<file path="config.mk">
export PLATFORM = ihp-sg13g2
export DESIGN_NAME = de_sched14
export DESIGN_NICKNAME = d
export VERILOG_FILES = /design/src/rtl/de_sched14.sv
export SDC_FILE = /design/constraint.sdc
export NUM_CORES = 1
export LEC_CHECK = 0
export ABC_AREA = 1
export ABC_CLOCK_PERIOD_IN_PS = 3110
export BUFFER_PORTS_ARGS = -buffer_cell sg13g2_buf_2
export CORE_AREA = 22 22 85 88
export DETAILED_ROUTE_END_ITERATION = 16
export DIE_AREA = 0 0 107 110
export PLACE_DENSITY = 0.64
export SYNTH_ARGS = -nofsm -noshare
export SYNTH_HDL_FRONTEND = slang
export SYNTH_SLANG_ARGS = --single-unit
export TNS_END_PERCENT = 10
</file>
<file path="constraint.sdc">
create_clock -name iClk -period 3.11 [get_ports iClk]
set_input_delay 0.7775 -clock iClk [delete_from_list [all_inputs] [get_ports iClk]]
set_output_delay 0.7775 -clock iClk [all_outputs]
set_load 0.02 [all_outputs]
</file>
<file path="src/rtl/de_sched14.sv">
// rtl/de_sched14.sv - round-robin burst scheduler for a 1-to-4 idle-high serial distributor
// Optional build macro: DE_SCHED14_FIXED_PRIO_EN selects fixed-priority arbitration (ch0 highest).
module de_sched14 #(
  parameter int BURST = 4
) (
  input  logic       iClk,
  input  logic       iRst,
  input  logic       iData,
  input  logic       iValid,
  output logic       oReady,
  input  logic [3:0] iEn,
  input  logic [3:0] iChRdy,
  output logic       oS1,
  output logic       oS0,
  output logic       oZ0,
  output logic       oZ1,
  output logic       oZ2,
  output logic       oZ3,
  output logic       oBusy,
  output logic       oAbort
);

  localparam int CW = $clog2(BURST);

  typedef enum logic [1:0] {IDLE, GRANT, SEND, GAP} state_t;

  state_t          state, stateNxt;
  logic [1:0]      sel, selNxt;
  logic [1:0]      last, lastNxt;
  logic [CW-1:0]   cnt, cntNxt;
  logic [3:0]      z, zNxt;
  logic            abortQ, abortNxt;
  logic [3:0]      elig;
  logic [1:0]      pick;
  logic [1:0]      cand;
  logic            found;

  assign elig = iEn & iChRdy;

  // Arbitration: choose the next channel to grant among the eligible ones
  always_comb begin
    pick  = 2'd0;
    cand  = 2'd0;
    found = 1'b0;
`ifdef DE_SCHED14_FIXED_PRIO_EN
    // Descending scan so the lowest-numbered eligible channel is the final winner
    for (int i = 3; i >= 0; i--) begin
      if (elig[i]) begin
        pick  = 2'(i);
        found = 1'b1;
      end
    end
`else
    // Offsets 0,3,2,1 from last are scanned so offset 1 (last+1) wins when eligible
    for (int i = 4; i >= 1; i--) begin
      cand = last + 2'(i);
      if (elig[cand]) begin
        pick  = cand;
        found = 1'b1;
      end
    end
`endif
  end

  // Next-state, handshake and channel-output data path
  always_comb begin
    stateNxt = state;
    selNxt   = sel;
    lastNxt  = last;
    cntNxt   = cnt;
    zNxt     = 4'hF;
    abortNxt = 1'b0;
    oReady   = 1'b0;
    case (state)
      IDLE: begin
        if (iValid && found) begin
          selNxt   = pick;
          stateNxt = GRANT;
        end
      end
      GRANT: stateNxt = SEND;
      SEND: begin
        // Losing the enable beats any same-cycle transfer: ready is withheld
        if (!iEn[sel]) begin
          abortNxt = 1'b1;
          cntNxt   = '0;
          lastNxt  = sel;
          stateNxt = IDLE;
        end else begin
          oReady = iChRdy[sel];
          if (iValid && iChRdy[sel]) begin
            zNxt[sel] = iData;
            if (cnt == CW'(BURST - 1)) begin
              cntNxt   = '0;
              stateNxt = GAP;
            end else begin
              cntNxt = cnt + 1'b1;
            end
          end
        end
      end
      GAP: begin
        lastNxt  = sel;
        stateNxt = IDLE;
      end
      default: stateNxt = IDLE;
    endcase
  end

  // State and registered outputs; reset drops any burst in progress silently
  always_ff @(posedge iClk) begin
    if (iRst) begin
      state  <= IDLE;
      sel    <= 2'd0;
      last   <= 2'd3;
      cnt    <= '0;
      z      <= 4'hF;
      abortQ <= 1'b0;
    end else begin
      state  <= stateNxt;
      sel    <= selNxt;
      last   <= lastNxt;
      cnt    <= cntNxt;
      z      <= zNxt;
      abortQ <= abortNxt;
    end
  end

  assign {oS1, oS0} = sel;
  assign {oZ3, oZ2, oZ1, oZ0} = z;
  assign oBusy  = (state != IDLE);
  assign oAbort = abortQ;

endmodule

</file>
<file path="ihp-sg13g2_excerpts/config.mk">
# Excerpt of ihp-sg13g2/config.mk
# A value set with ?= is a default, which the design's own settings replace.
export DONT_USE_CELLS += \
sg13g2_lgcp_1 \
sg13g2_sighold \
sg13g2_slgcp_1 \
sg13g2_dfrbp_2
export MIN_ROUTING_LAYER    ?= Metal2
export MAX_ROUTING_LAYER    ?= Metal5
</file>
<file path="ihp-sg13g2_excerpts/tech.lef">
# Excerpt of ihp-sg13g2/lef/sg13g2_tech.lef
LAYER Metal1
  TYPE ROUTING ;
  DIRECTION HORIZONTAL ;
  PITCH 0.42 ;
  WIDTH 0.16 ;
END Metal1
LAYER Metal2
  TYPE ROUTING ;
  DIRECTION VERTICAL ;
  PITCH 0.48 ;
  WIDTH 0.20 ;
END Metal2
LAYER Metal3
  TYPE ROUTING ;
  DIRECTION HORIZONTAL ;
  PITCH 0.42 ;
  WIDTH 0.20 ;
END Metal3
LAYER Metal4
  TYPE ROUTING ;
  DIRECTION VERTICAL ;
  PITCH 0.48 ;
  WIDTH 0.20 ;
END Metal4
LAYER Metal5
  TYPE ROUTING ;
  DIRECTION HORIZONTAL ;
  PITCH 0.42 ;
  WIDTH 0.20 ;
END Metal5
# Excerpt of ihp-sg13g2/lef/sg13g2_stdcell.lef
SITE CoreSite
  CLASS CORE ;
  SIZE 0.48 BY 3.78 ;
END CoreSite
</file>
<file path="ihp-sg13g2_excerpts/setRC.tcl">
# Excerpt of ihp-sg13g2/setRC.tcl
# Resistance in kohm and capacitance in pF, per um of wire. Final timing uses extracted values instead.
set_layer_rc -layer Metal2 -resistance 2.53519E-03 -capacitance 1.69121E-04
set_layer_rc -layer Metal3 -resistance 1.54329E-03 -capacitance 1.82832E-04
set_layer_rc -layer Metal4 -resistance 6.31424E-04 -capacitance 1.66454E-04
set_layer_rc -layer Metal5 -resistance 6.84051E-04 -capacitance 8.57431E-05
set_wire_rc -signal -resistance 2.07259E-03 -capacitance 1.73072E-04
set_wire_rc -clock -resistance 2.48603E-03 -capacitance 1.44812E-04
</file>
<file path="ihp-sg13g2_excerpts/cells.lib">
/* Excerpt of the cell library that the flow read, with its values unchanged. It holds, for a
   selection of cell families, the type with the most total area after synthesis of run 1. Some
   cells of the worst setup path after layout of run 1 are included. Delay tables are given for some
   arcs of that path, cut to the rows and columns near its slews and loads. The other tables are
   samples, cut to their first index points. Other cells, attributes and tables are omitted. */
/* ihp-sg13g2/lib/sg13g2_stdcell_typ_1p20V_25C.lib */
library (sg13g2_stdcell_typ_1p20V_25C) {
  delay_model : table_lookup;
  capacitive_load_unit (1,pf);
  leakage_power_unit : "1pW";
  time_unit : "1ns";
  voltage_unit : "1V";
  input_threshold_pct_fall : 50;
  input_threshold_pct_rise : 50;
  nom_temperature : 25;
  nom_voltage : 1.2;
  output_threshold_pct_fall : 50;
  output_threshold_pct_rise : 50;
  slew_lower_threshold_pct_fall : 20;
  slew_lower_threshold_pct_rise : 20;
  slew_upper_threshold_pct_fall : 80;
  slew_upper_threshold_pct_rise : 80;
  operating_conditions (sg13g2_stdcell_typ_1p20V_25C) {
    process : 1;
    temperature : 25;
    voltage : 1.2;
  }
  lu_table_template (TIMING_DELAY_7x7ds1) {
    variable_1 : input_net_transition;
    variable_2 : total_output_net_capacitance;
  }
  power_lut_template (passive_POWER_7x1ds1) {
    variable_1 : input_transition_time;
  }
  cell (sg13g2_a21oi_1) {
    area : 9.072;
    cell_leakage_power : 114.477;
    pin (Y) {
      direction : "output";
      function : "!((A1*A2)+B1)";
    }
    pin (A1) {
      direction : "input";
      capacitance : 0.00301392;
      rise_capacitance : 0.00298592;
      fall_capacitance : 0.00304192;
    }
    pin (A2) {
      direction : "input";
      capacitance : 0.00304949;
      rise_capacitance : 0.00309582;
      fall_capacitance : 0.00300316;
    }
    pin (B1) {
      direction : "input";
      capacitance : 0.00287829;
      rise_capacitance : 0.0029488;
      fall_capacitance : 0.00280779;
    }
  }
  cell (sg13g2_buf_2) {
    area : 9.072;
    pin (X) {
      direction : "output";
      function : "A";
      timing () {
        related_pin : "A";
        timing_sense : positive_unate;
        timing_type : combinational;
        cell_fall (TIMING_DELAY_7x7ds1) {
          index_1 ("0.0186, 0.0966");
          index_2 ("0.001, 0.0468");
          values ( \
            "0.0610477, 0.122568", \
            "0.0973287, 0.160149" \
          );
        }
      }
    }
    pin (A) {
      direction : "input";
      capacitance : 0.00261926;
      rise_capacitance : 0.002663;
      fall_capacitance : 0.00257552;
    }
  }
  cell (sg13g2_dfrbpq_1) {
    area : 48.9888;
    cell_leakage_power : 510.516;
    pin (Q) {
      direction : "output";
      function : "IQ";
    }
    pin (CLK) {
      direction : "input";
      capacitance : 0.00276968;
      rise_capacitance : 0.00296935;
      fall_capacitance : 0.00253673;
      internal_power () {
        rise_power (passive_POWER_7x1ds1) {
          index_1 ("0.0186, 0.0966");
          values ( \
            "0.0110468, 0.0106605" \
          );
        }
      }
    }
    pin (D) {
      direction : "input";
      capacitance : 0.00141962;
      rise_capacitance : 0.00140953;
      fall_capacitance : 0.00142972;
    }
    pin (RESET_B) {
      direction : "input";
      capacitance : 0.00508666;
      rise_capacitance : 0.00509659;
      fall_capacitance : 0.00507838;
    }
    ff (IQ,IQN) {
      clear : "RESET_B'";
      clocked_on : "CLK";
      next_state : "D";
    }
  }
  cell (sg13g2_inv_1) {
    area : 5.4432;
    cell_leakage_power : 63.0032;
    pin (Y) {
      direction : "output";
      function : "!(A)";
    }
    pin (A) {
      direction : "input";
      capacitance : 0.00286745;
      rise_capacitance : 0.0029192;
      fall_capacitance : 0.00281571;
    }
  }
  cell (sg13g2_nand2_1) {
    area : 7.2576;
    cell_leakage_power : 81.2456;
    pin (Y) {
      direction : "output";
      function : "!(A*B)";
    }
    pin (A) {
      direction : "input";
      capacitance : 0.00288593;
      rise_capacitance : 0.00292764;
      fall_capacitance : 0.00284422;
    }
    pin (B) {
      direction : "input";
      capacitance : 0.00297812;
      rise_capacitance : 0.00309603;
      fall_capacitance : 0.0028602;
    }
  }
  cell (sg13g2_nand3_1) {
    area : 9.072;
    pin (Y) {
      direction : "output";
      function : "!(A*B*C)";
      timing () {
        related_pin : "C";
        timing_sense : negative_unate;
        timing_type : combinational;
        cell_rise (TIMING_DELAY_7x7ds1) {
          index_1 ("0.0186, 0.0966");
          index_2 ("0.001, 0.0234");
          values ( \
            "0.0313866, 0.0958941", \
            "0.0617536, 0.139592" \
          );
        }
      }
    }
    pin (A) {
      direction : "input";
      capacitance : 0.00287977;
      rise_capacitance : 0.00291574;
      fall_capacitance : 0.0028438;
    }
    pin (B) {
      direction : "input";
      capacitance : 0.00300949;
      rise_capacitance : 0.00311491;
      fall_capacitance : 0.00290407;
    }
    pin (C) {
      direction : "input";
      capacitance : 0.00297917;
      rise_capacitance : 0.00310025;
      fall_capacitance : 0.00285809;
    }
  }
  cell (sg13g2_nand4_1) {
    area : 10.8864;
    pin (Y) {
      direction : "output";
      function : "!(A*B*C*D)";
      timing () {
        related_pin : "D";
        timing_sense : negative_unate;
        timing_type : combinational;
        cell_fall (TIMING_DELAY_7x7ds1) {
          index_1 ("0.0186, 0.0966");
          index_2 ("0.001, 0.0234");
          values ( \
            "0.0829563, 0.26089", \
            "0.108794, 0.289985" \
          );
        }
      }
    }
    pin (A) {
      direction : "input";
      capacitance : 0.00287103;
      rise_capacitance : 0.00290247;
      fall_capacitance : 0.00283958;
    }
    pin (B) {
      direction : "input";
      capacitance : 0.00301034;
      rise_capacitance : 0.00310698;
      fall_capacitance : 0.00291369;
    }
    pin (C) {
      direction : "input";
      capacitance : 0.00302907;
      rise_capacitance : 0.00313842;
      fall_capacitance : 0.00291972;
    }
    pin (D) {
      direction : "input";
      capacitance : 0.00299934;
      rise_capacitance : 0.00312127;
      fall_capacitance : 0.00287742;
    }
  }
  cell (sg13g2_nor2b_2) {
    area : 12.7008;
    pin (Y) {
      direction : "output";
      function : "!(A+!B_N)";
      timing () {
        related_pin : "B_N";
        timing_sense : positive_unate;
        timing_type : combinational;
        cell_fall (TIMING_DELAY_7x7ds1) {
          index_1 ("0.174, 0.3294");
          index_2 ("0.001, 0.0468");
          values ( \
            "0.131482, 0.193655", \
            "0.167015, 0.232196" \
          );
        }
      }
    }
    pin (A) {
      direction : "input";
      capacitance : 0.00567165;
      rise_capacitance : 0.00582798;
      fall_capacitance : 0.00551533;
    }
    pin (B_N) {
      direction : "input";
      capacitance : 0.00268047;
      rise_capacitance : 0.00272502;
      fall_capacitance : 0.00263592;
    }
  }
}
</file>
* The excerpt's cells in the synthesized netlist of run 1 *
cells by type
  library cell                   count  total area (µm²)
  dfrbpq_1                       13     636.9
  nand2_1                        48     348.4
  nand3_1                        10     90.7
  a21oi_1                        9      81.6
  inv_1                          14     76.2
  nor2b_2                        1      12.7
  nand4_1                        1      10.9
  types not in the excerpt (15)  34     330.1
  all cells                      130    1587.5

* Slew, load and delay along the final worst setup path of run 1 *
Loads are pin plus wire capacitance. Wire resistance can move a delay away from a plain table lookup.

start of the path
  path type = input -> output
  arrival at the input port = 0.7775 ns

arc by arc
  library cell  pins      transitions   wire delay to the input (ns)  slew at the input (ns)  fanout  output load (pF)  arc delay (ns)
  buf_2         A -> X    fall -> fall  0.0000                        0.0001                  2       0.0089            0.0629
  nand3_1       C -> Y    fall -> rise  0.0001                        0.0257                  1       0.0045            0.0443
  nand4_1       D -> Y    rise -> fall  0.0000                        0.0575                  3       0.0164            0.2195
  nor2b_2       B_N -> Y  fall -> fall  0.0002                        0.2082                  2       0.0098            0.1514
  buf_2         A -> X    fall -> fall  0.0001                        0.0378                  1       0.0222            0.0984

at the end point
  data arrival time = 1.3550 ns
  data required time = 2.3325 ns
  path slack = 0.9776 ns

==> impl_metrics.csv, run 1 <==
group,metric,value,unit
clock_network,numCtsBuffers,3,
detailed_routing,antenna_left,0,
finish,antenna_cells,0,
placed_design,io_buffers,20,
timing,final-hold-violation-count,0,
synth,synthCells,130,
clock_network,h-tree-depth,1,
worst_setup_path,crit_arrival,1.35,ns
power_and_ir_drop,leakage,139,nW
timing,worst_slew_margin_rel,91.7,%
finish,area_delta_synth_final,19.0,%
synth,yosys.cell_count.top_type,"nand2_1",
detailed_routing,vias,846,
finish,fin_area,0.00189,mm^2
power_and_ir_drop,p_per_area,247,mW/mm^2
timing,skew,0.00700,ns
timing,drv_slew,0,
placed_design,gp_congestion,0.465,
clock_network,cts_hold_buf,0,
timing,whs,0.306,ns
placed_design,place_area,0.00186,mm^2
clock_network,root_buffer,"buf_2",
clock_network,cts_tree,"built",
placed_design,dp_slack,0.972,ns
synth,synth.distinct_cells,22,
clock_network,cts_resized,0,
outcome,status,"finished clean",
flow_run,cap_viol_max_count,0,
worst_setup_path,startpoint_type,"primary input",
clock_network,cts_sinks,13,
placed_design,dpl.hpwl,2570,um
synth,synth_top_area_share,40.1,%
clock_network,cts.clk_slew.worst_paths,0.07,ns
clock_network,clock_latency,0.18,ns
timing,tns,0,ns
power_and_ir_drop,power,0.466,mW
floorplanning,num_tap_cells,0,
floorplanning,rows,17,
worst_setup_path,cp_max_fo,3,
synth,synth_common_cells,"nand2_1, inv_1, dfrbpq_1",
detailed_routing,routedWlPerCell,18.2,um
grt,grt_max_degree,9,
timing,post-route-worst-setup-slack,0.978,ns
detailed_routing,first_iter_violations,42,
synth,synth_seq_cells,13,
worst_setup_path,required,2.33,ns
synth,netlist_area,0.00159,mm^2
timing,min_period_over_period,68.6,%
worst_setup_path,crit_type,"primary input to output port",
floorplanning,core_area,0.00404,mm^2
grt,grt_pass1_wl,5050,um
clock_network,clk_path_buf_depth,2,
timing,rsz0062_at_grt,"no",
detailed_routing,vias_per_cell,5.07,
grt,globalRouteOverflowTotal,0,
detailed_routing,route.detailed.drc,0,
synth,synth_seq_area_share,40.1,%
synth,synth.largest_area_cell,"dfrbpq_1",
finish,layout.nets,180,
timing,drv_fanout,0,
synth,synth_ff_type,"dfrbpq_1",
floorplanning,num_io_pins,21,
floorplanning,die_area,0.0118,mm^2
clock_network,post-cts-setup-buffer-count,0,
synth,yosysWarningCount,1,
synth,yosys-top-cells-area,"dfrbpq_1, nand2_1, nand3_1",
synth,syn_area_per_cell,12.2,um^2
floorplanning,start_util,39.3,%
min_path,hp-class,"register to register",
floorplanning,die_w,107,um
finish,drive_gt1_share,21.6,%
timing,max_freq,469,MHz
grt,gr-usage-all-layers,3.93,%
floorplanning,die_h,110,um
detailed_routing,drt_pass1_iterations,4,
worst_setup_path,end_kind,"output port",
timing,fin_crit,2.13,ns
timing,tightest_slew,0.208,ns
grt,grt_pass1_vias,894,
grt,antenna_found_initial,0,
detailed_routing,drt-total-wl,3050,um
timing,setup_viol,0,
power_and_ir_drop,ir_worst_vdd,1.44,mV
finish,fillers,259,
## cell families (layout without fill, tap and decap cells)
family | after synthesis | in the layout | synth area share [%]
compound gates | 15 | 15 | 8.80
flops | 13 | 13 | 40.1
simple gates | 81 | 81 | 41.7
buf+inv | 19 | 44 | 8.00
other cells | 1 | 13 | 0.457
xor+xnor | 1 | 1 | 0.914
## worst paths after layout
check                           slack, ns             endpoint  cells past startpoint           startpoint
worst max-delay path                 0.98               oReady                      5            iChRdy[3]
worst min-delay path                 0.31  cnt[1]$_SDFFE_PP0P_                      2  cnt[1]$_SDFFE_PP0P_
worst max register to register       1.85      z[3]$_SDFF_PP1_                     12  sel[1]$_SDFFE_PP0P_
worst min register to register       0.31  cnt[1]$_SDFFE_PP0P_                      2  cnt[1]$_SDFFE_PP0P_
## sequential cells by signal, indices dropped and copies added (netlist names)
signal	flops
sel	2
state	2
cnt	2
z	4
oAbort	1
last	2
## power by group
part | switching (mW) | internal (mW)
Combinational | 0.0999 | 0.0570
Sequential | 0.0119 | 0.239
Clock | 0.0371 | 0.0205
Total | 0.149 | 0.317
## critical path: stages
cell and delay [ns]:
buf_2 0.06, nand3_1 0.04, nand4_1 0.22, nor2b_2 0.15
buf_2 0.10
## cell type report
type,instances,area (um^2),area share (%)
timing repair buffer,22,196,10.4
sequential,13,637,33.7
inverter,18,112,5.96
clock inverter,1,5.44,0.288
tie,13,94.3,5.00
multi-input combinational,97,816,43.2
clock buffer,3,27.2,1.44
## stage by stage
| stage | utilization [%] | std cells |
|---|---|---|
| final | 46.7 | 167 |
| after CTS | 46.7 | 167 |
| after global placement | 45.9 | 163 |
| after global routing | 46.7 | 167 |
| after floorplan | - | 142 |
| after detailed placement | 45.9 | 163 |
## per-layer routing
layer | GRT usage (%) | wire [um] | vias up
Metal2 | 9.80 | 1630 | 354
Metal5 | 0 | 0 | -
Metal1 | - | - | 480
Metal3 | 6.27 | 1340 | 12
Metal4 | 0 | 76 | 0
## cells in the final DEF, fill, tap and decap left out, types with 4 or more instances in the layout
master,n
a21oi_1,9
buf_2,23
dfrbpq_1,13
inv_1,15
nand2_1,48
nand3_1,10
nor2_1,8
nor2_2,5
o21ai_1,4
tiehi,13
(Power assumes the default switching activity.)
==> run 2: changes to the inputs <==
Settings changed: ABC_AREA 1 to 0, ABC_CLOCK_PERIOD_IN_PS 3110 to 1800, PLACE_DENSITY 0.64 to 0.61.
Clock period 3.11 ns to 1.8 ns, I/O delays scaled along.
==> impl_metrics.csv, run 2 <==
group,metric,value,unit
grt,antenna_found_initial,0,
placed_design,placed_cells,111,
timing,skew,0.00520,ns
clock_network,numCtsBuffers,3,
flow_run,cap_viol_max_count,0,
finish,top_register,"z",
floorplanning,die_w,107,um
grt,grt_pass1_vias,613,
clock_network,clock_latency,0.17,ns
synth,synth_seq_cells,13,
synth,synth_top_area_share,46.0,%
synth,yosys-top-cells-area,"dfrbpq_1, mux4_1, mux2_1",
detailed_routing,vias_per_cell,5.59,
grt,grt_max_degree,9,
detailed_routing,metal4WireLength,36,um
worst_setup_path,regToRegStartpoint,"sel[0]$_SDFFE_PP0P_",
detailed_routing,wl_metal3,1020,um
timing,tns,0,ns
detailed_routing,drt_pass1_iterations,4,
worst_setup_path,required,1.35,ns
finish,layout_commonest_cell,"buf_2",
synth,synth_seq_area_share,46.0,%
detailed_routing,routedWlPerCell,21.7,um
finish,drive_gt1_share,21.7,%
placed_design,gp_congestion,0.468,
worst_setup_path,crit_start,"iEn[1]",
min_path,whs_path_depth,1,
worst_setup_path,cp_max_fo,6,
synth,synthCells,79,
floorplanning,num_tap_cells,0,
clock_network,cts_resized,0,
finish,fin_cells,115,
grt,gr-usage-all-layers,3.05,%
detailed_routing,route.detailed.drc,0,
synth,yosys.cell_count.top_type,"dfrbpq_1",
synth,netlist_area,0.00138,mm^2
synth,yosysWarningCount,1,
finish,area_delta_synth_final,19.0,%
worst_setup_path,end_kind,"output port",
detailed_routing,first_iter_violations,52,
timing,drv_fanout,0,
floorplanning,num_io_pins,21,
power_and_ir_drop,p_per_area,337,mW/mm^2
worst_setup_path,path_cells,"buf_2 > mux4_1 > nand2b_2 > nor2b_1 > buf_2",
worst_setup_path,crit_type,"primary input to output port",
clock_network,root_buffer,"buf_2",
timing,rsz0062_at_grt,"no",
timing,worst_slew_margin_rel,91.1,%
detailed_routing,metal2Wirelength,1440,um
worst_setup_path,crit_arrival,1.07,ns
outcome,status,"finished clean",
synth,synth.largest_area_cell,"dfrbpq_1",
worst_setup_path,crit_top_cell,"buf_2",
worst_setup_path,cpPeakStageDelay,0.24,ns
power_and_ir_drop,leakage,153,nW
floorplanning,rows,17,
clock_network,cts_hold_buf,0,
worst_setup_path,reg2reg_depth,4,
min_path,hp-start,"state[0]$_SDFFE_PP0P_",
timing,final-hold-violation-count,0,
synth,synth_common_cells,"dfrbpq_1, nand2_1, and2_1, inv_1",
clock_network,clk_path_buf_depth,2,
finish,layout.nets,128,
timing,tightest_slew,0.224,ns
min_path,hp-class,"register to register",
timing,drv_slew,0,
detailed_routing,antenna_left,0,
floorplanning,start_util,34.3,%
finish,seqCellArea,637,um^2
floorplanning,die_area,0.0118,mm^2
finish,most-common-layout-cells,"buf_2, dfrbpq_1, tiehi, inv_1, nand2_1",
clock_network,h-tree-depth,1,
worst_setup_path,crit_family,"multiplexers",
worst_setup_path,worst_path_max_delay_cell,"mux4_1",
finish,largest_reg_flops,4,
finish,fillers,268,
worst_setup_path,startpoint_type,"primary input",
synth,synth.distinct_cells,25,
worst_setup_path,cp_num_buf_inv,2,
clock_network,cts_sinks,13,
power_and_ir_drop,ir_worst_vdd,1.30,mV
finish,antenna_cells,0,
clock_network,cts.clk_slew.worst_paths,0.07,ns
grt,globalRouteOverflowTotal,0,
detailed_routing,drt-total-wl,2490,um
timing,setup_viol,0,
placed_design,dpl.hpwl,2140,um
timing,max_freq,658,MHz
grt,grt_pass1_wl,3870,um
synth,synth_ff_type,"dfrbpq_1",
finish,multi_input_area,662,um^2
timing,fin_crit,1.52,ns
timing,min_period_over_period,84.5,%
detailed_routing,vias,643,
clock_network,cts_tree,"built",
clock_network,post-cts-setup-buffer-count,0,
placed_design,io_buffers,20,
synth,syn_area_per_cell,17.5,um^2
worst_setup_path,cp.depth,5,
floorplanning,core_area,0.00404,mm^2
floorplanning,die_h,110,um
-- run 2: cell types whose count changed after synthesis, moves of 4 or more --
| cell | previous run | this run |
|---|---|---|
| mux2_1 | 0 | 4 |
| nand2_1 | 48 | 7 |
| inv_1 | 14 | 6 |
| nor2_2 | 5 | 0 |
| nor2_1 | 8 | 1 |
| nand3_1 | 10 | 3 |
| and2_1 | 1 | 6 |
| a21oi_1 | 9 | 5 |
-- run 2: routing by layer --
| layer | global-route usage [%] | up-vias | share of wire, % |
|---|---|---|---|
| Metal5 | 0 | - | 0 |
| Metal4 | 0 | 0 | 1.4 |
| Metal3 | 4.33 | 8 | 41 |
| Metal2 | 8.29 | 280 | 58 |
| Metal1 | - | 355 | - |
-- run 2: worst reg2reg max path, delay by kind of cell, from the launching register on --
| kind | cells | stage delay, ns |
|---|---|---|
| simple gates | 3 | 0.47 |
| mux | 1 | 0.30 |
| flops | 1 | 0.24 |
-- run 2: worst paths after layout --
kind | slack [ns] | end
worst max-delay path | 0.28 | oReady
worst min-delay path | 0.33 | state[0]$_SDFFE_PP0P_
worst min register to register | 0.33 | state[0]$_SDFFE_PP0P_
worst max register to register | 0.66 | z[2]$_SDFF_PP1_
-- run 2: report_power, final --
group,switching [mW],total [mW],internal (mW)
combinational,0.0394,0.0777,0.0383
clock,0.0567,0.0920,0.0352
sequential,0.00670,0.386,0.379
total,0.103,0.556,0.453
-- run 2: final cells by class --
class / instances / share of cell area [%]
sequential: 13 / 38.7
clock inverter: 1 / 0.330
multi-input combinational: 58 / 40.2
tie: 13 / 5.73
inverter: 6 / 1.98
timing repair buffer: 21 / 11.5
clock buffer: 3 / 1.65
-- run 2: cells by family after synthesis --
family | count (synthesis) | synth area share [%]
simple gates | 37 | 25.6
compound gates | 15 | 11.5
flops | 13 | 46.0
buf+inv | 7 | 5.64
mux | 6 | 10.7
other cells | 1 | 0.524
-- run 2: metrics by stage --
step / power [mW] / hold WS, ns / cell area, um^2 / worst slack (ns) / util, %
2_1_floorplan: 0.452 / 0.276 / 1470 / 0.425 / -
3_3_place_gp: 0.470 / 0.312 / 1610 / 0.300 / 40.0
3_5_place_dp: 0.471 / 0.307 / 1610 / 0.277 / 40.0
4_1_cts: 0.559 / 0.328 / 1650 / 0.274 / 40.8
5_1_grt: 0.578 / 0.360 / 1650 / 0.215 / 40.8
6_report: 0.556 / 0.327 / 1650 / 0.280 / 40.8
